$ cat config.mk
export PLATFORM = ihp-sg13g2
export DESIGN_NAME = rgbw_fade_pwm
export DESIGN_NICKNAME = d
export VERILOG_FILES = /design/src/rtl/rgbw_fade_pwm.sv
export SDC_FILE = /design/constraint.sdc
export NUM_CORES = 1
export LEC_CHECK = 0
export BUFFER_PORTS_ARGS = -buffer_cell sg13g2_buf_2
export CORE_ASPECT_RATIO = 0.7
export CORE_MARGIN = 20
export CORE_UTILIZATION = 43
export CTS_CLUSTER_DIAMETER = 60
export DETAILED_ROUTE_END_ITERATION = 10
export PLACE_DENSITY = 0.64
export RECOVER_POWER = 50
export SYNTH_ARGS = -nofsm -noshare
export SYNTH_HDL_FRONTEND = slang
export SYNTH_SLANG_ARGS = --single-unit
$ cat constraint.sdc
create_clock -name clk -period 1.2 [get_ports clk]
set_input_delay 0.3 -clock clk [delete_from_list [all_inputs] [get_ports clk]]
set_output_delay 0.3 -clock clk [all_outputs]
set_load 0.05 [all_outputs]
$ cat src/rtl/rgbw_fade_pwm.sv
// Multi-channel PWM with per-channel targets; levels move toward targets at period boundaries.
// Build macro RGBW_FADE_PWM_FADE_EN selects rate-limited fading instead of direct level loads.
module rgbw_fade_pwm #(
  parameter int N_CH      = 4,
  parameter int PWM_W     = 8,
  parameter int PRESC_DIV = 1
) (
  input  logic              clk,
  input  logic              rst_n,
  input  logic              en,
  input  logic              wr_valid,
  output logic              wr_ready,
  input  logic [2:0]        wr_ch,
  input  logic [PWM_W-1:0]  wr_level,
  input  logic [3:0]        wr_rate,
  output logic [N_CH-1:0]   pwm_out,
  output logic [N_CH-1:0]   fade_busy
);

  localparam int PS_W = (PRESC_DIV > 1) ? $clog2(PRESC_DIV) : 1;
  localparam logic [PS_W-1:0]  PS_LAST  = PS_W'(PRESC_DIV - 1);
  localparam logic [PWM_W-1:0] CNT_LAST = PWM_W'((1 << PWM_W) - 2);

  // Handshake: a write transfers on any cycle with wr_valid && wr_ready;
  // wr_ready is simply "out of reset", so the writer never stalls.
  logic wr_fire;
  assign wr_ready = rst_n;
  assign wr_fire  = wr_valid & wr_ready;

  logic [PS_W-1:0]  presc;
  logic [PWM_W-1:0] cnt;
  logic             tick;
  logic             bnd;

  logic [PWM_W-1:0] target   [N_CH];
  logic [PWM_W-1:0] level    [N_CH];
  logic [PWM_W-1:0] level_nx [N_CH];
  logic [PWM_W-1:0] duty     [N_CH];
  logic [N_CH-1:0]  wr_hit;
  logic [N_CH-1:0]  pwm_q;

  assign tick = en && (presc == PS_LAST);
  assign bnd  = tick && (cnt == CNT_LAST);

  always_comb begin
    for (int i = 0; i < N_CH; i++) begin
      wr_hit[i] = wr_fire && (wr_ch == 3'(i));
    end
  end

`ifdef RGBW_FADE_PWM_FADE_EN
  logic [3:0] rate [N_CH];
  logic [3:0] rcnt [N_CH];

  // Boundary step reads the pre-write target/rate, so a colliding write lands next period.
  always_comb begin
    for (int i = 0; i < N_CH; i++) begin
      level_nx[i] = level[i];
      if (bnd && (rcnt[i] == rate[i])) begin
        if (level[i] < target[i])
          level_nx[i] = level[i] + 1'b1;
        else if (level[i] > target[i])
          level_nx[i] = level[i] - 1'b1;
      end
    end
  end

  always_ff @(posedge clk) begin
    for (int i = 0; i < N_CH; i++) begin
      if (!rst_n) begin
        rate[i] <= '0;
        rcnt[i] <= '0;
      end else if (wr_hit[i]) begin
        rate[i] <= wr_rate;
        rcnt[i] <= '0;
      end else if (bnd) begin
        rcnt[i] <= (rcnt[i] == rate[i]) ? 4'd0 : rcnt[i] + 1'b1;
      end
    end
  end
`else
  logic unused_rate;
  assign unused_rate = ^wr_rate;

  always_comb begin
    for (int i = 0; i < N_CH; i++) begin
      level_nx[i] = bnd ? target[i] : level[i];
    end
  end
`endif

  always_ff @(posedge clk) begin
    if (!rst_n) begin
      presc <= '0;
      cnt   <= '0;
      pwm_q <= '0;
      for (int i = 0; i < N_CH; i++) begin
        target[i] <= '0;
        level[i]  <= '0;
        duty[i]   <= '0;
      end
    end else begin
      if (!en) begin
        presc <= '0;
        cnt   <= '0;
      end else if (tick) begin
        presc <= '0;
        cnt   <= (cnt == CNT_LAST) ? '0 : cnt + 1'b1;
      end else begin
        presc <= presc + 1'b1;
      end
      for (int i = 0; i < N_CH; i++) begin
        level[i] <= level_nx[i];
        if (bnd)
          duty[i] <= level_nx[i];
        if (wr_hit[i])
          target[i] <= wr_level;
        // Full-scale duty exceeds the largest cnt value, giving a constant-high output.
        pwm_q[i] <= en && (cnt < duty[i]);
      end
    end
  end

  assign pwm_out = pwm_q;

  always_comb begin
    for (int i = 0; i < N_CH; i++) begin
      fade_busy[i] = rst_n && (level[i] != target[i]);
    end
  end

endmodule
$ cat ihp-sg13g2_excerpts/config.mk
# Excerpt of ihp-sg13g2/config.mk
# The design's config.mk overrides what is set with ?=.
export DONT_USE_CELLS += \
sg13g2_lgcp_1 \
sg13g2_sighold \
sg13g2_slgcp_1 \
sg13g2_dfrbp_2
export MIN_ROUTING_LAYER    ?= Metal2
export MAX_ROUTING_LAYER    ?= Metal5
$ cat ihp-sg13g2_excerpts/tech.lef
# Excerpt of ihp-sg13g2/lef/sg13g2_tech.lef
LAYER Metal1
  TYPE ROUTING ;
  DIRECTION HORIZONTAL ;
  PITCH 0.42 ;
  WIDTH 0.16 ;
END Metal1
LAYER Metal2
  TYPE ROUTING ;
  DIRECTION VERTICAL ;
  PITCH 0.48 ;
  WIDTH 0.20 ;
END Metal2
LAYER Metal3
  TYPE ROUTING ;
  DIRECTION HORIZONTAL ;
  PITCH 0.42 ;
  WIDTH 0.20 ;
END Metal3
LAYER Metal4
  TYPE ROUTING ;
  DIRECTION VERTICAL ;
  PITCH 0.48 ;
  WIDTH 0.20 ;
END Metal4
LAYER Metal5
  TYPE ROUTING ;
  DIRECTION HORIZONTAL ;
  PITCH 0.42 ;
  WIDTH 0.20 ;
END Metal5
# Excerpt of ihp-sg13g2/lef/sg13g2_stdcell.lef
SITE CoreSite
  CLASS CORE ;
  SIZE 0.48 BY 3.78 ;
END CoreSite
$ cat ihp-sg13g2_excerpts/setRC.tcl
# Excerpt of ihp-sg13g2/setRC.tcl
# Resistance in kohm and capacitance in pF, per um of wire. Final timing uses extracted values instead.
set_layer_rc -layer Metal2 -resistance 2.53519E-03 -capacitance 1.69121E-04
set_layer_rc -layer Metal3 -resistance 1.54329E-03 -capacitance 1.82832E-04
set_layer_rc -layer Metal4 -resistance 6.31424E-04 -capacitance 1.66454E-04
set_layer_rc -layer Metal5 -resistance 6.84051E-04 -capacitance 8.57431E-05
set_wire_rc -signal -resistance 2.07259E-03 -capacitance 1.73072E-04
set_wire_rc -clock -resistance 2.48603E-03 -capacitance 1.44812E-04
$ cat ihp-sg13g2_excerpts/cells.lib
/* An excerpt, not the whole library; the values are those that the flow read. It holds, for a
   selection of cell families, the type with the most instances after synthesis of the first run.
   Some cells of the worst setup path after layout of the first run are included. Some of that
   path's arcs have their delay table, with only the index points near the path's slews and loads.
   Further tables are examples, with their first few index points only. Everything else is left out.
   */
/* ihp-sg13g2/lib/sg13g2_stdcell_typ_1p20V_25C.lib */
library (sg13g2_stdcell_typ_1p20V_25C) {
  delay_model : table_lookup;
  capacitive_load_unit (1,pf);
  leakage_power_unit : "1pW";
  time_unit : "1ns";
  voltage_unit : "1V";
  input_threshold_pct_fall : 50;
  input_threshold_pct_rise : 50;
  nom_temperature : 25;
  nom_voltage : 1.2;
  output_threshold_pct_fall : 50;
  output_threshold_pct_rise : 50;
  slew_lower_threshold_pct_fall : 20;
  slew_lower_threshold_pct_rise : 20;
  slew_upper_threshold_pct_fall : 80;
  slew_upper_threshold_pct_rise : 80;
  operating_conditions (sg13g2_stdcell_typ_1p20V_25C) {
    process : 1;
    temperature : 25;
    voltage : 1.2;
  }
  lu_table_template (TIMING_DELAY_7x7ds1) {
    variable_1 : input_net_transition;
    variable_2 : total_output_net_capacitance;
  }
  power_lut_template (passive_POWER_7x1ds1) {
    variable_1 : input_transition_time;
  }
  cell (sg13g2_and2_1) {
    area : 9.072;
    cell_leakage_power : 137.61;
    pin (X) {
      direction : "output";
      function : "(A*B)";
      timing () {
        related_pin : "B";
        timing_sense : positive_unate;
        timing_type : combinational;
        cell_fall (TIMING_DELAY_7x7ds1) {
          index_1 ("0.0186, 0.0966");
          index_2 ("0.001, 0.0234, 0.039");
          values ( \
            "0.0614448, 0.117965, 0.153018", \
            "0.0973659, 0.155017, 0.190214" \
          );
        }
      }
    }
    pin (A) {
      direction : "input";
      capacitance : 0.00254256;
    }
    pin (B) {
      direction : "input";
      capacitance : 0.00253612;
    }
  }
  cell (sg13g2_buf_2) {
    area : 9.072;
    pin (X) {
      direction : "output";
      function : "A";
      timing () {
        related_pin : "A";
        timing_sense : positive_unate;
        timing_type : combinational;
        cell_rise (TIMING_DELAY_7x7ds1) {
          index_1 ("0.0966, 0.174, 0.3294");
          index_2 ("0.001, 0.0468");
          values ( \
            "0.0935084, 0.164723", \
            "0.117733, 0.190429", \
            "0.152792, 0.229717" \
          );
        }
      }
    }
    pin (A) {
      direction : "input";
      capacitance : 0.00261926;
    }
  }
  cell (sg13g2_dfrbpq_1) {
    area : 48.9888;
    cell_leakage_power : 510.516;
    pin (Q) {
      direction : "output";
      function : "IQ";
      timing () {
        related_pin : "CLK";
        timing_sense : non_unate;
        timing_type : rising_edge;
        cell_rise (TIMING_DELAY_7x7ds1) {
          index_1 ("0.0186, 0.0966");
          index_2 ("0.001, 0.0234, 0.039");
          values ( \
            "0.156312, 0.221556, 0.264872", \
            "0.193883, 0.259702, 0.303134" \
          );
        }
      }
    }
    pin (CLK) {
      direction : "input";
      capacitance : 0.00276968;
      internal_power () {
        rise_power (passive_POWER_7x1ds1) {
          index_1 ("0.0186, 0.0966, 0.174");
          values ( \
            "0.0110468, 0.0106605, 0.0106869" \
          );
        }
      }
    }
    pin (D) {
      direction : "input";
      capacitance : 0.00141962;
    }
    pin (RESET_B) {
      direction : "input";
      capacitance : 0.00508666;
    }
    ff (IQ,IQN) {
      clear : "RESET_B'";
      clocked_on : "CLK";
      next_state : "D";
    }
  }
  cell (sg13g2_mux2_1) {
    area : 18.144;
    cell_leakage_power : 246.339;
    pin (X) {
      direction : "output";
      function : "(!S*A0)+(S*A1)";
    }
    pin (A0) {
      direction : "input";
      capacitance : 0.00278055;
    }
    pin (A1) {
      direction : "input";
      capacitance : 0.00288461;
    }
    pin (S) {
      direction : "input";
      capacitance : 0.00505031;
    }
  }
  cell (sg13g2_nand2_1) {
    area : 7.2576;
    cell_leakage_power : 81.2456;
    pin (Y) {
      direction : "output";
      function : "!(A*B)";
    }
    pin (A) {
      direction : "input";
      capacitance : 0.00288593;
    }
    pin (B) {
      direction : "input";
      capacitance : 0.00297812;
    }
  }
  cell (sg13g2_nand3_1) {
    area : 9.072;
    pin (Y) {
      direction : "output";
      function : "!(A*B*C)";
      timing () {
        related_pin : "A";
        timing_sense : negative_unate;
        timing_type : combinational;
        cell_fall (TIMING_DELAY_7x7ds1) {
          index_1 ("0.0186, 0.0966");
          index_2 ("0.001, 0.0234");
          values ( \
            "0.0439296, 0.180243", \
            "0.0694206, 0.217081" \
          );
        }
      }
    }
    pin (A) {
      direction : "input";
      capacitance : 0.00287977;
    }
    pin (B) {
      direction : "input";
      capacitance : 0.00300949;
    }
    pin (C) {
      direction : "input";
      capacitance : 0.00297917;
    }
  }
  cell (sg13g2_nor4_2) {
    area : 21.7728;
    pin (Y) {
      direction : "output";
      function : "!(A+B+C+D)";
      timing () {
        related_pin : "D";
        timing_sense : negative_unate;
        timing_type : combinational;
        cell_rise (TIMING_DELAY_7x7ds1) {
          index_1 ("0.0186, 0.0966, 0.174");
          index_2 ("0.001, 0.0468");
          values ( \
            "0.0622659, 0.339914", \
            "0.0865372, 0.365531", \
            "0.10441, 0.392836" \
          );
        }
      }
    }
    pin (A) {
      direction : "input";
      capacitance : 0.00575888;
    }
    pin (B) {
      direction : "input";
      capacitance : 0.00571716;
    }
    pin (C) {
      direction : "input";
      capacitance : 0.00567206;
    }
    pin (D) {
      direction : "input";
      capacitance : 0.00553397;
    }
  }
}
**Use of the excerpt's cells after synthesis of the first run**

Instances and area:

| cell | number | total area (µm²) |
|---|---|---|
| dfrbpq_1 | 109 | 5339.8 |
| nand2_1 | 78 | 566.1 |
| and2_1 | 65 | 589.7 |
| mux2_1 | 64 | 1161.2 |
| nand3_1 | 5 | 45.4 |
| buf_2 | 3 | 27.2 |
| nor4_2 | 1 | 21.8 |
| types not in the excerpt (24) | 218 | 2284.1 |
| all cells | 543 | 10035.2 |

**Worst setup path after layout of the first run, arc by arc**

Loads are pin plus wire capacitance. Wire resistance can move a delay away from a plain table lookup.

- Path kind: register -> register
- Launch clock arrival: 0.3010 ns

Arcs:

| cell | timing arc | edges | wire delay to the input (ns) | slew at the input (ns) | load capacitance (pF) | arc delay (ns) |
|---|---|---|---|---|---|---|
| dfrbpq_1 | CLK->Q | rise->rise | 0.0000 | 0.0300 | 0.0074 | 0.1805 |
| and3_1 | B->X | rise->rise | 0.0001 | 0.0402 | 0.0070 | 0.1280 |
| nand3_1 | A->Y | rise->fall | 0.0001 | 0.0461 | 0.0112 | 0.1166 |
| nor4_2 | D->Y | fall->rise | 0.0001 | 0.1143 | 0.0130 | 0.1643 |
| buf_2 | A->X | rise->rise | 0.0002 | 0.1715 | 0.0105 | 0.1320 |
| buf_8 | A->X | rise->rise | 0.0001 | 0.0386 | 0.0835 | 0.0970 |
| buf_16 | A->X | rise->rise | 0.0021 | 0.0538 | 0.0308 | 0.0788 |
| buf_16 | A->X | rise->rise | 0.0003 | 0.0230 | 0.0630 | 0.0700 |
| mux2_1 | S->X | rise->fall | 0.0002 | 0.0288 | 0.0047 | 0.1539 |
| and2_1 | B->X | fall->fall | 0.0000 | 0.0402 | 0.0041 | 0.0792 |

- Data arrival time: 1.5043 ns
- Data required time: 1.3872 ns
- Setup slack: -0.1171 ns

==> impl_results.html, run 1 <==
<table>
<tr><th>Metric</th><th>Value</th></tr>
<tr><th colspan="2">Timing</th></tr>
<tr><td>Final hold vios</td><td>0</td></tr>
<tr><td>Pins over their fanout limit</td><td>1</td></tr>
<tr><td>Worst Slack Setup Final</td><td>-0.117 ns</td></tr>
<tr><td>Accumulated negative setup slack</td><td>-5.90 ns</td></tr>
<tr><td>Post-route clock period utilization</td><td>110%</td></tr>
<tr><td>Tightest slew margin relative to the limit</td><td>a little under 90%</td></tr>
<tr><td>Unrepaired setup endpoints after global routing</td><td>true</td></tr>
<tr><td>Least-Margin Pin Slew</td><td>~0.27 ns</td></tr>
<tr><td>Fin crit period</td><td>1.32 ns</td></tr>
<tr><td>Final Skew</td><td>between 0.007 and 0.008 ns</td></tr>
<tr><td>Max-slew violation total from the final report</td><td>0</td></tr>
<tr><td># setup viols final</td><td>75</td></tr>
<tr><td>Fmax</td><td>between 0.7 and 0.8 GHz</td></tr>
<tr><th colspan="2">Power and ir drop</th></tr>
<tr><td>Leakage</td><td>709 nW</td></tr>
<tr><td>Post-layout total power</td><td>just over 0.008 W</td></tr>
<tr><td>Worst IR drop on VDD</td><td>14,400 µV</td></tr>
<tr><td>PwrDens</td><td>between 600 and 700 nW/µm²</td></tr>
<tr><th colspan="2">Setup path</th></tr>
<tr><td>Delay of the slowest cell on the worst path</td><td>0.18 ns</td></tr>
<tr><td>Top cell by count, worst path</td><td>buf_16</td></tr>
<tr><td>Largest fanout on the critical path</td><td>8</td></tr>
<tr><td>Critical path's slowest cell</td><td>dfrbpq_1</td></tr>
<tr><td>Setup crit end kind</td><td>flop</td></tr>
<tr><td>Data arrival time of the critical path</td><td>1.50 ns</td></tr>
<tr><td>Required time reported for the critical path endpoint</td><td>1.39 ns</td></tr>
<tr><td>CP Cell Sequence</td><td>and3_1 -&gt; nand3_1 -&gt; nor4_2 -&gt; buf_2 -&gt; buf_8 -&gt; buf_16 -&gt; buf_16 -&gt; mux2_1 -&gt; and2_1</td></tr>
<tr><td>Category of the most critical setup path</td><td>flop to flop</td></tr>
<tr><td>Startpoint types</td><td>flop</td></tr>
<tr><th colspan="2">Clock tree</th></tr>
<tr><td>Total clock sinks</td><td>around 110</td></tr>
<tr><td>Clock tree root driver cell</td><td>buf_8</td></tr>
<tr><td>Level count of the clock H-tree</td><td>4</td></tr>
<tr><td>Deepest clock path buffer count</td><td>2</td></tr>
<tr><td>Clock-pin transition on the worst setup and hold timing paths</td><td>0.03 ns</td></tr>
<tr><td>CTS buffer count</td><td>17</td></tr>
<tr><td>TritonCTS clock tree</td><td>done</td></tr>
<tr><td>Worst skew pair latency</td><td>0.30 ns</td></tr>
<tr><th colspan="2">Run status</th></tr>
<tr><td>Failing checks</td><td>fanout limit, setup timing</td></tr>
<tr><td>Result of the run</td><td>complete, but fails checks</td></tr>
<tr><th colspan="2">Finish</th></tr>
<tr><td>Post-layout net count</td><td>776</td></tr>
<tr><td>Antenna cell count</td><td>0</td></tr>
<tr><td>Proportion of layout cells with a drive suffix above 1</td><td>between 10% and 20%</td></tr>
<tr><td>Area added between synthesis and finish</td><td>29.3%</td></tr>
<tr><th colspan="2">GRT</th></tr>
<tr><td>Maximum number of pins on one net before global-route repair</td><td>17</td></tr>
<tr><td>Initial antenna violation count</td><td>0</td></tr>
<tr><td>Congestion Overflow GR</td><td>0</td></tr>
<tr><td>First-pass GRT wire length</td><td>28,700 µm</td></tr>
<tr><td>Number of global-route vias before repair</td><td>4,359</td></tr>
<tr><td>All-layer global routing usage</td><td>6.78%</td></tr>
<tr><th colspan="2">Floorplan</th></tr>
<tr><td>Die Area</td><td>~37,000 µm²</td></tr>
<tr><td>Initial standard-cell utilization of the core</td><td>44.1%</td></tr>
<tr><td>Core region area</td><td>22,800 µm²</td></tr>
<tr><td>Die Span Y</td><td>between 150 and 200 µm</td></tr>
<tr><td>Number of well-tap cells placed</td><td>0</td></tr>
<tr><td>Number of I/O pins</td><td>28</td></tr>
<tr><td>Number of placement rows</td><td>33</td></tr>
<tr><td>Die width</td><td>around 220 µm</td></tr>
<tr><th colspan="2">Detailed routing</th></tr>
<tr><td>Initial detailed-routing violation count</td><td>135</td></tr>
<tr><td>Remaining design rule violation count</td><td>0</td></tr>
<tr><td>Routed WL per cell</td><td>23.7 µm</td></tr>
<tr><td>Via density per instance</td><td>about 5.2</td></tr>
<tr><td>Routed WL</td><td>around 18,000 µm</td></tr>
<tr><td>Total number of vias</td><td>3,977</td></tr>
<tr><td>Number of antenna-violating nets in the routed design</td><td>0</td></tr>
<tr><td>Iteration count of the initial detailed-routing pass</td><td>4</td></tr>
<tr><th colspan="2">Placed design</th></tr>
<tr><td>Number of buffers inserted by port buffering</td><td>23</td></tr>
<tr><td>Weighted congestion reported at the end of routability-driven placement</td><td>0.511</td></tr>
<tr><td>Pre-CTS setup slack</td><td>-0.301 ns</td></tr>
<tr><td>Final HPWL from detailed placement</td><td>13,500 µm</td></tr>
<tr><th colspan="2">Job</th></tr>
<tr><td>Total of max-cap violations</td><td>0</td></tr>
<tr><th colspan="2">Synth</th></tr>
<tr><td>Leading area contributor after synthesis</td><td>dfrbpq_1</td></tr>
<tr><td>Yosys synthesis warning count</td><td>1</td></tr>
<tr><td>Avg Inst Size Synth</td><td>18.5 µm²</td></tr>
<tr><td>Most common library cells after synthesis</td><td>109 x dfrbpq_1, 78 x nand2_1, 65 x and2_1</td></tr>
<tr><td>Largest cells by area after synthesis</td><td>dfrbpq_1 53%, mux2_1 12%, and2_1 5.9%</td></tr>
<tr><td>Sequential fraction of the synthesis area</td><td>53.2%</td></tr>
<tr><td>Number of distinct library cell variants in the gate-level netlist after synthesis</td><td>31</td></tr>
<tr><td>Primary FF master, synth</td><td>dfrbpq_1</td></tr>
<tr><td>Post-synthesis sequential element count</td><td>109</td></tr>
<tr><td>Netlist area before placement</td><td>10,000 µm²</td></tr>
<tr><td>Most numerous cell in the Yosys netlist</td><td>dfrbpq_1</td></tr>
<tr><td>Area share of the largest cell type after synthesis</td><td>53.2%</td></tr>
<tr><td>Number of instances in the synthesized netlist</td><td>543</td></tr>
<tr><th colspan="2">Hold path</th></tr>
<tr><td>Worst min path class</td><td>input pin to flop</td></tr>
</table>
stage by stage:
stage / area, µm² / hold slack, ns / cells / utilization [%]
after floorplan: 10800 / 0.300 / 651 / -
after global placement: 11500 / 0.321 / 726 / 50.4
after detailed placement: 11500 / 0.329 / 727 / 50.5
after CTS: 12900 / 0.195 / 756 / 56.8
after global routing: 13000 / 0.185 / 758 / 57.0
final: 13000 / 0.210 / 758 / 57.0
layout by cell type, fill, tap and decap left out, types with 4 or more instances in the layout:
master and n:
buf_8 10, nor2_2 7, a21oi_2 4, inv_1 17
nand2b_1 17, nand2_1 78, nor2b_1 18, a221oi_1 4
dfrbpq_2 15, buf_16 30, a22oi_1 7, buf_1 69
dfrbpq_1 94, nand3_1 5, xnor2_1 5, xor2_1 34
nor4_2 9, mux2_1 64, a21oi_1 7, o21ai_1 46
tiehi 109, and2_1 65, buf_2 25
metal layers:
| layer | wire, µm | GRT usage (%) | vias up |
|---|---|---|---|
| Metal1 | - | - | 2219 |
| Metal4 | 154 | 0 | 0 |
| Metal2 | 8550 | 14.0 | 1726 |
| Metal5 | 0 | 0 | - |
| Metal3 | 9290 | 13.1 | 32 |
sequential cells by signal (all words and copies together) (netlist names):
register	flops
pwm_out	4
target	32
duty	32
cnt	8
presc	1
level	32
cells by family after synthesis:
kind of cell / Yosys count / synth area share (%)
compound gates: 69 / 6.61
xor+xnor: 39 / 5.64
buf+inv: 46 / 4.32
flops: 109 / 53.2
mux: 64 / 11.6
other cells: 2 / 0.145
simple gates: 214 / 18.5
area by class of cell:
class / instances / area, µm²
multi-input cells: 386 / 4380
tie cells: 110 / 798
clock buffers: 17 / 749
clock inverters: 3 / 16.3
repair buffers: 118 / 1590
inverters: 15 / 83.5
fillers: 1159 / 9770
flip-flops and latches: 109 / 5370
worst paths after layout:
path	slack, ns	to	cells after the start	from
min	0.21	target[0][1]	3	wr_level[1]
max reg2reg	-0.12	duty[0][30]	9	cnt[3]
max	-0.12	duty[0][30]	9	cnt[3]
min reg2reg	0.33	target[0][2]	2	target[0][2]
power breakdown:
part           internal (W)  switching [W]
registers           0.00495      0.0000113
clock network       0.00200        0.00102
logic             0.0000856       0.000175
total               0.00704        0.00121
timing repair:
| action | 4_1_cts | 5_1_grt |
|---|---|---|
| endpoints found under the setup margin | 75 | 77 |
| resized for setup | 66 | 13 |
| setup buffers | 9 | 3 |
| hold buffers | 0 | 0 |
| pin swaps | 21 | 12 |
| hold endpoints to repair | 0 | 0 |
critical path, delay by kind of cell, from the launching register on:
kind / cells / cell delay (ns)
DFF: 1 / 0.18
buffers and inverters: 4 / 0.38
and+or+nand+nor: 4 / 0.49
muxes: 1 / 0.15
No activity file was read; power rests on OpenSTA's default activity.
==> run 2, diff against run 1 <==
Settings changed: CORE_ASPECT_RATIO 0.7 to unset, TNS_END_PERCENT set to 10.
==> run 2 against run 1 <==
Net effect:
- the run still ends with fanout limit, setup timing unresolved
- count of clock-buffer cells in the layout unchanged
- routed wire length decreased by 4.3%
- hold slack improved by 0.016 ns
- die area decreased by 0.52%
- register-to-register slack improved by 0.07 ns
- power is essentially flat
- combinational power down 2%
- first-iteration DRC count is 29% higher
- critical path depth fell by 5
==> impl_results.html, run 2 (synthesis gave the netlist of run 1 again) <==
<table>
<tr><th>Metric</th><th>Value</th></tr>
<tr><th colspan="2">Run status</th></tr>
<tr><td>Result of the run</td><td>complete, but fails checks</td></tr>
<tr><td>Failing checks</td><td>fanout limit, setup timing</td></tr>
<tr><th colspan="2">Clock tree</th></tr>
<tr><td>Clock-pin transition on the worst setup and hold timing paths</td><td>about 0.03 ns</td></tr>
<tr><td>Worst skew pair latency</td><td>roughly 0.3 ns</td></tr>
<tr><td>Clock tree root driver cell</td><td>buf_8</td></tr>
<tr><td>Deepest clock path buffer count</td><td>2</td></tr>
<tr><td>CTS buffer count</td><td>17</td></tr>
<tr><td>TritonCTS clock tree</td><td>done</td></tr>
<tr><td>Total clock sinks</td><td>roughly 110</td></tr>
<tr><td>Level count of the clock H-tree</td><td>4</td></tr>
<tr><th colspan="2">Setup path</th></tr>
<tr><td>Startpoint types</td><td>flop</td></tr>
<tr><td>Critical path's slowest cell</td><td>dfrbpq_1</td></tr>
<tr><td>Largest fanout on the critical path</td><td>4</td></tr>
<tr><td>Beginning of the worst register-to-register path</td><td>cnt[5]</td></tr>
<tr><td>Critical path buffer and inverter count</td><td>1</td></tr>
<tr><td>Data arrival time of the critical path</td><td>~1.0 ns</td></tr>
<tr><td>Critical R2R Capture</td><td>level[2][0]</td></tr>
<tr><td>Category of cells accounting for the largest share of critical-path delay</td><td>flip-flops</td></tr>
<tr><td>Worst reg-to-reg path cell count</td><td>8</td></tr>
<tr><td>Critical path depth</td><td>4</td></tr>
<tr><td>Setup crit end kind</td><td>primary output</td></tr>
<tr><td>Required time reported for the critical path endpoint</td><td>around 0.90 ns</td></tr>
<tr><td>CP Cell Sequence</td><td>xor2_1 -&gt; nor4_2 -&gt; a21oi_2 -&gt; buf_8</td></tr>
<tr><td>Reg2Reg Setup Slack</td><td>-0.05 ns</td></tr>
<tr><td>Category of the most critical setup path</td><td>flop to primary output</td></tr>
<tr><td>Delay of the slowest cell on the worst path</td><td>approximately 0.22 ns</td></tr>
<tr><th colspan="2">Power and ir drop</th></tr>
<tr><td>Internal power consumption</td><td>0.00704 W</td></tr>
<tr><td>Worst IR drop on VDD</td><td>8330 µV</td></tr>
<tr><td>Switching Share</td><td>14.8%</td></tr>
<tr><td>Leakage</td><td>694 nW</td></tr>
<tr><td>Proportion of power drawn by the clock network</td><td>36.8%</td></tr>
<tr><td>PwrDens</td><td>~650 nW/µm²</td></tr>
<tr><td>Net switching power</td><td>0.00122 W</td></tr>
<tr><td>Combinational power share</td><td>under 10%</td></tr>
<tr><td>Seq pwr share</td><td>60.1%</td></tr>
<tr><th colspan="2">Finish</th></tr>
<tr><td>Registers with the most flip-flops</td><td>duty (32), level (32), target (32)</td></tr>
<tr><td>Total area of multi-input combinational cells</td><td>~4300 µm²</td></tr>
<tr><td>Footprint of the flip-flops and latches</td><td>between 5000 and 6000 µm²</td></tr>
<tr><td>Number of filler instances in the final layout</td><td>1,191</td></tr>
<tr><td>Core occupancy in the finished layout</td><td>56.3%</td></tr>
<tr><td>Most common library cell in the layout ignoring fill and taps</td><td>tiehi</td></tr>
<tr><td>Commonest cells after routing, fill and taps aside</td><td>109 x tiehi, 90 x dfrbpq_1, 78 x nand2_1, 75 x buf_1, 65 x and2_1</td></tr>
<tr><td>Finished layout cell area</td><td>approximately 13,000 µm²</td></tr>
<tr><td>Antenna cell count</td><td>0</td></tr>
<tr><td>Proportion of layout cells with a drive suffix above 1</td><td>between 10 and 15%</td></tr>
<tr><td>Post-layout net count</td><td>777</td></tr>
<tr><td>Area added between synthesis and finish</td><td>25.8%</td></tr>
<tr><th colspan="2">Detailed routing</th></tr>
<tr><td>Routed WL per cell</td><td>22.7 µm</td></tr>
<tr><td>Initial detailed-routing violation count</td><td>174</td></tr>
<tr><td>Iteration count of the initial detailed-routing pass</td><td>4</td></tr>
<tr><td>Total number of vias</td><td>4,013</td></tr>
<tr><td>Via density per instance</td><td>5.29</td></tr>
<tr><td>Routed WL</td><td>17,200 µm</td></tr>
<tr><td>Number of antenna-violating nets in the routed design</td><td>0</td></tr>
<tr><td>Remaining design rule violation count</td><td>0</td></tr>
<tr><th colspan="2">Placed design</th></tr>
<tr><td>Final HPWL from detailed placement</td><td>12,800 µm</td></tr>
<tr><td>Pre-CTS setup slack</td><td>-0.147 ns</td></tr>
<tr><td>Number of buffers inserted by port buffering</td><td>23</td></tr>
<tr><td>Weighted congestion reported at the end of routability-driven placement</td><td>0.500</td></tr>
<tr><td>Area after detailed placement</td><td>around 11,000 µm²</td></tr>
<tr><th colspan="2">Timing</th></tr>
<tr><td>Pins over their fanout limit</td><td>1</td></tr>
<tr><td># setup viols final</td><td>67</td></tr>
<tr><td>Post-route clock period utilization</td><td>109%</td></tr>
<tr><td>Least-Margin Pin Slew</td><td>0.236 ns</td></tr>
<tr><td>Max-slew violation total from the final report</td><td>0</td></tr>
<tr><td>Final Skew</td><td>0.00322 ns</td></tr>
<tr><td>Fin crit period</td><td>1.31 ns</td></tr>
<tr><td>Tightest slew margin relative to the limit</td><td>90.6%</td></tr>
<tr><td>Unrepaired setup endpoints after global routing</td><td>true</td></tr>
<tr><td>Worst Slack Setup Final</td><td>-0.106 ns</td></tr>
<tr><td>Final hold vios</td><td>0</td></tr>
<tr><td>Post-Route Hold Slack</td><td>~0.23 ns</td></tr>
<tr><td>Fmax</td><td>between 0.7 and 0.8 GHz</td></tr>
<tr><td>Accumulated negative setup slack</td><td>-2.19 ns</td></tr>
<tr><th colspan="2">GRT</th></tr>
<tr><td>Congestion Overflow GR</td><td>0</td></tr>
<tr><td>First-pass GRT wire length</td><td>26,700 µm</td></tr>
<tr><td>Initial antenna violation count</td><td>0</td></tr>
<tr><td>Maximum number of pins on one net before global-route repair</td><td>17</td></tr>
<tr><td>Number of global-route vias before repair</td><td>4,132</td></tr>
<tr><td>All-layer global routing usage</td><td>~6.5%</td></tr>
<tr><th colspan="2">Floorplan</th></tr>
<tr><td>Initial standard-cell utilization of the core</td><td>~45%</td></tr>
<tr><td>Core region area</td><td>22,400 µm²</td></tr>
<tr><td>Number of well-tap cells placed</td><td>0</td></tr>
<tr><td>Die Area</td><td>about 37,000 µm²</td></tr>
<tr><td>Die Span Y</td><td>193 µm</td></tr>
<tr><td>Die width</td><td>193 µm</td></tr>
<tr><td>Number of placement rows</td><td>39</td></tr>
<tr><td>Number of I/O pins</td><td>28</td></tr>
<tr><th colspan="2">Hold path</th></tr>
<tr><td>Worst hold start</td><td>wr_level[5]</td></tr>
<tr><td>Worst hold stages</td><td>3</td></tr>
<tr><td>Worst min path class</td><td>input pin to flop</td></tr>
<tr><td>Endpoint with the worst hold slack</td><td>target[0][5]</td></tr>
<tr><th colspan="2">Job</th></tr>
<tr><td>Total of max-cap violations</td><td>0</td></tr>
</table>
[run 2: stage by stage]
stage / total power (W) / cells
6_report: 0.00826 / 759
5_1_grt: 0.00847 / 759
4_1_cts: 0.00832 / 748
3_5_place_dp: 0.00524 / 719
3_3_place_gp: 0.00524 / 719
2_1_floorplan: 0.00513 / 651
[run 2: cell type report]
class,count,area share (%)
repair buffers,119,9.99
flip-flops and latches,109,42.6
tie cells,110,6.33
inverters,15,0.676
clock buffers,17,5.94
clock inverters,3,0.129
multi-input cells,386,34.4
[run 2: power groups by stage]
stage / Sequential [W] / Combinational (W) / Clock [W]
6_report: 0.00497 / 0.000256 / 0.00304
5_1_grt: 0.00496 / 0.000286 / 0.00322
4_1_cts: 0.00496 / 0.000261 / 0.00309
3_5_place_dp: 0.00501 / 0.000231 / 0
3_3_place_gp: 0.00501 / 0.000227 / 0
2_1_floorplan: 0.00501 / 0.000127 / 0
[run 2: worst max-delay path by stage]
stage	start	to
5_1_grt	level[2][0]	fade_busy[2]
6_report	target[2][3]	fade_busy[2]
3_5_place_dp	en	level[3][6]
3_3_place_gp	en	level[3][1]
4_1_cts	level[2][5]	fade_busy[2]
2_1_floorplan	rst_n	fade_busy[0]
[run 2: worst reg2reg max path, delay by kind of cell (launching register included)]
kind	cells	stage delay (ns)
flops	1	0.18
simple gates	4	0.46
buf+inv	3	0.37
mux	1	0.15
[run 2: timing repair]
action	in CTS	in global routing
pin swaps	15	11
setup buffers	9	11
hold buffers	0	0
setup endpoints to repair	76	80
gates resized for setup	40	17
[run 2: routing by layer]
metal / up-vias / global-route usage [%] / part of all wire (%) / wire [µm]
Metal5: - / 0 / 0 / 0
Metal4: 0 / 0.158 / 2.2 / 374
Metal3: 54 / 10.8 / 46 / 7850
Metal2: 1741 / 15.3 / 52 / 9000
Metal1: 2218 / - / - / -
==> run 3, diff against run 2 <==
Settings changed: CORE_UTILIZATION 43 to 42, CTS_BUF_LIST set to sg13g2_buf_16, PLACE_DENSITY 0.64 to 0.63.
==> run 3 against run 2 <==
Net effect:
- the run still ends with fanout limit, setup timing unresolved
- final cell count grew 0.40%
- maximum frequency is 4.1% higher
- first-iteration DRC count is 15% lower
- core utilization decreased by 2.0 points
- global-route usage barely moved
- register-to-register slack about the same
- clock skew is essentially flat
- non-clock buffer count rose by 3
- combinational power rose by 2%
- critical path depth is 4 higher
- hold slack better by 0.083 ns
- cell area increased by 0.20%
- highest routed layer unchanged
==> impl_results.html, run 3 (synthesis gave the netlist of run 1 again) <==
<table>
<tr><th>Metric</th><th>Value</th></tr>
<tr><th colspan="2">Run status</th></tr>
<tr><td>Result of the run</td><td>complete, but fails checks</td></tr>
<tr><td>Failing checks</td><td>fanout limit, setup timing</td></tr>
<tr><th colspan="2">Detailed routing</th></tr>
<tr><td>Total number of vias</td><td>around 4,000</td></tr>
<tr><td>Remaining design rule violation count</td><td>0</td></tr>
<tr><td>Initial detailed-routing violation count</td><td>148</td></tr>
<tr><td>Number of antenna-violating nets in the routed design</td><td>0</td></tr>
<tr><td>Routed WL</td><td>around 18,000 µm</td></tr>
<tr><td>Routed WL per cell</td><td>23.5 µm</td></tr>
<tr><td>Iteration count of the initial detailed-routing pass</td><td>4</td></tr>
<tr><td>Via density per instance</td><td>5.27</td></tr>
<tr><th colspan="2">Floorplan</th></tr>
<tr><td>Die Area</td><td>37,900 µm²</td></tr>
<tr><td>Number of well-tap cells placed</td><td>0</td></tr>
<tr><td>Number of placement rows</td><td>40</td></tr>
<tr><td>Initial standard-cell utilization of the core</td><td>between 40% and 50%</td></tr>
<tr><td>Die Span Y</td><td>about 200 µm</td></tr>
<tr><td>Die width</td><td>about 200 µm</td></tr>
<tr><td>Core region area</td><td>23,300 µm²</td></tr>
<tr><td>Number of I/O pins</td><td>28</td></tr>
<tr><th colspan="2">Timing</th></tr>
<tr><td>Unrepaired setup endpoints after global routing</td><td>true</td></tr>
<tr><td>Accumulated negative setup slack</td><td>-1.90 ns</td></tr>
<tr><td># setup viols final</td><td>65</td></tr>
<tr><td>Least-Margin Pin Slew</td><td>0.305 ns</td></tr>
<tr><td>Fmax</td><td>0.797 GHz</td></tr>
<tr><td>Worst Slack Setup Final</td><td>-0.0539 ns</td></tr>
<tr><td>Final Skew</td><td>0.00277 ns</td></tr>
<tr><td>Tightest slew margin relative to the limit</td><td>87.8%</td></tr>
<tr><td>Post-Route Hold Slack</td><td>0.309 ns</td></tr>
<tr><td>Max-slew violation total from the final report</td><td>0</td></tr>
<tr><td>Pins over their fanout limit</td><td>1</td></tr>
<tr><td>Final hold vios</td><td>0</td></tr>
<tr><td>Post-route clock period utilization</td><td>104%</td></tr>
<tr><td>Fin crit period</td><td>1.25 ns</td></tr>
<tr><th colspan="2">Clock tree</th></tr>
<tr><td>Deepest clock path buffer count</td><td>2</td></tr>
<tr><td>Hold buffer count at cts</td><td>0</td></tr>
<tr><td>Total clock sinks</td><td>109</td></tr>
<tr><td>Worst skew pair latency</td><td>0.22 ns</td></tr>
<tr><td>CTS buffer count</td><td>17</td></tr>
<tr><td>Level count of the clock H-tree</td><td>4</td></tr>
<tr><td>TritonCTS clock tree</td><td>done</td></tr>
<tr><td>Clock tree root driver cell</td><td>buf_16</td></tr>
<tr><td>Clock-pin transition on the worst setup and hold timing paths</td><td>0.03 ns</td></tr>
<tr><th colspan="2">Setup path</th></tr>
<tr><td>Required time reported for the critical path endpoint</td><td>between 1 and 1.5 ns</td></tr>
<tr><td>Category of the most critical setup path</td><td>flop to flop</td></tr>
<tr><td>CP Cell Sequence</td><td>and3_1 -&gt; nand3_1 -&gt; nor4_2 -&gt; buf_2 -&gt; buf_8 -&gt; buf_4 -&gt; mux2_1 -&gt; and2_1</td></tr>
<tr><td>Critical path's slowest cell</td><td>dfrbpq_2</td></tr>
<tr><td>Setup crit end kind</td><td>flop</td></tr>
<tr><td>Startpoint types</td><td>flop</td></tr>
<tr><td>Reg2Reg Setup Slack</td><td>-0.05 ns</td></tr>
<tr><td>Data arrival time of the critical path</td><td>1.36 ns</td></tr>
<tr><td>Largest fanout on the critical path</td><td>8</td></tr>
<tr><td>Delay of the slowest cell on the worst path</td><td>0.18 ns</td></tr>
<tr><th colspan="2">Finish</th></tr>
<tr><td>Post-route non-filler standard cell count</td><td>around 760</td></tr>
<tr><td>Registers with the most flip-flops</td><td>duty (32), level (32), target (32)</td></tr>
<tr><td>Footprint of the flip-flops and latches</td><td>5360 µm²</td></tr>
<tr><td>Number of filler instances in the final layout</td><td>1,289</td></tr>
<tr><td>Most common library cell in the layout ignoring fill and taps</td><td>tiehi</td></tr>
<tr><td>Proportion of layout cells with a drive suffix above 1</td><td>12.1%</td></tr>
<tr><td>Post-layout net count</td><td>780</td></tr>
<tr><td>Area added between synthesis and finish</td><td>26.0%</td></tr>
<tr><td>Commonest cells after routing, fill and taps aside</td><td>109 x tiehi, 96 x dfrbpq_1, 78 x nand2_1, 75 x buf_1, 65 x and2_1</td></tr>
<tr><td>Finished layout cell area</td><td>12,600 µm²</td></tr>
<tr><td>Antenna cell count</td><td>0</td></tr>
<tr><td>Total area of multi-input combinational cells</td><td>4320 µm²</td></tr>
<tr><th colspan="2">GRT</th></tr>
<tr><td>Number of global-route vias before repair</td><td>4,171</td></tr>
<tr><td>First-pass GRT wire length</td><td>27,700 µm</td></tr>
<tr><td>Initial antenna violation count</td><td>0</td></tr>
<tr><td>Congestion Overflow GR</td><td>0</td></tr>
<tr><td>All-layer global routing usage</td><td>6.42%</td></tr>
<tr><td>Maximum number of pins on one net before global-route repair</td><td>17</td></tr>
<tr><th colspan="2">Placed design</th></tr>
<tr><td>Number of buffers inserted by port buffering</td><td>23</td></tr>
<tr><td>Total instance count after detailed placement</td><td>726</td></tr>
<tr><td>Weighted congestion reported at the end of routability-driven placement</td><td>0.512</td></tr>
<tr><td>Pre-CTS setup slack</td><td>-0.0816 ns</td></tr>
<tr><td>Area after detailed placement</td><td>11,500 µm²</td></tr>
<tr><td>Final HPWL from detailed placement</td><td>13,300 µm</td></tr>
<tr><th colspan="2">Job</th></tr>
<tr><td>Total of max-cap violations</td><td>0</td></tr>
<tr><th colspan="2">Power and ir drop</th></tr>
<tr><td>Worst IR drop on VDD</td><td>about 11,000 µV</td></tr>
<tr><td>Leakage</td><td>740 nW</td></tr>
<tr><td>PwrDens</td><td>657 nW/µm²</td></tr>
<tr><th colspan="2">Hold path</th></tr>
<tr><td>Worst min path class</td><td>input pin to flop</td></tr>
</table>
==> run 3: cell types whose count changed in the layout (fill, tap and decap cells not counted), sizes merged <==
cell and delta:
buf +3
==> run 3: stage by stage <==
| step | utilization [%] | power, W |
|---|---|---|
| after floorplan | - | 0.00513 |
| after global placement | 49.5 | 0.00525 |
| after detailed placement | 49.5 | 0.00525 |
| after CTS | 54.3 | 0.00836 |
| after global routing | 54.3 | 0.00853 |
| final | 54.3 | 0.00831 |
==> run 3: per-layer routing <==
layer   GRT usage (%)  vias up  routed length (µm)
Metal1              -     2231                   -
Metal2           15.9     1736                9670
Metal5              0        -                   0
Metal3           10.4       48                7840
Metal4              0        0                 384
==> run 3: critical path, delay by kind of cell (launching register included) <==
kind / cells / cell delay, ns
buffers and inverters: 3 / 0.33
DFF: 1 / 0.18
muxes: 1 / 0.16
and+or+nand+nor: 4 / 0.48
==> run 3: final timing paths <==
kind | cells after the start | from | to
setup / recovery | 8 | cnt[3] | duty[0][22]
hold / removal | 3 | wr_level[1] | target[1][1]
setup reg to reg | 8 | cnt[3] | duty[0][22]
hold reg to reg | 2 | target[2][6] | target[2][6]
==> run 3: power breakdown <==
group | switching [W] | total [W] | internal [W]
clock | 0.00102 | 0.00308 | 0.00205
sequential | 0.0000130 | 0.00497 | 0.00496
combinational | 0.000172 | 0.000262 | 0.0000902
total | 0.00121 | 0.00831 | 0.00710
==> run 3: area by class of cell <==
class / count / share of cell area, %
clock buffers: 17 / 6.10
clock inverters: 3 / 0.129
inverters: 15 / 0.674
multi-input cells: 386 / 34.2
flip-flops and latches: 109 / 42.4
tie cells: 110 / 6.31
repair buffers: 122 / 10.2
==> run 3: repair_timing <==
| item | in CTS | in global routing |
|---|---|---|
| gates resized for setup | 32 | 10 |
| setup endpoints to repair | 69 | 80 |
| setup buffers | 14 | 3 |
| pin swaps | 12 | 15 |
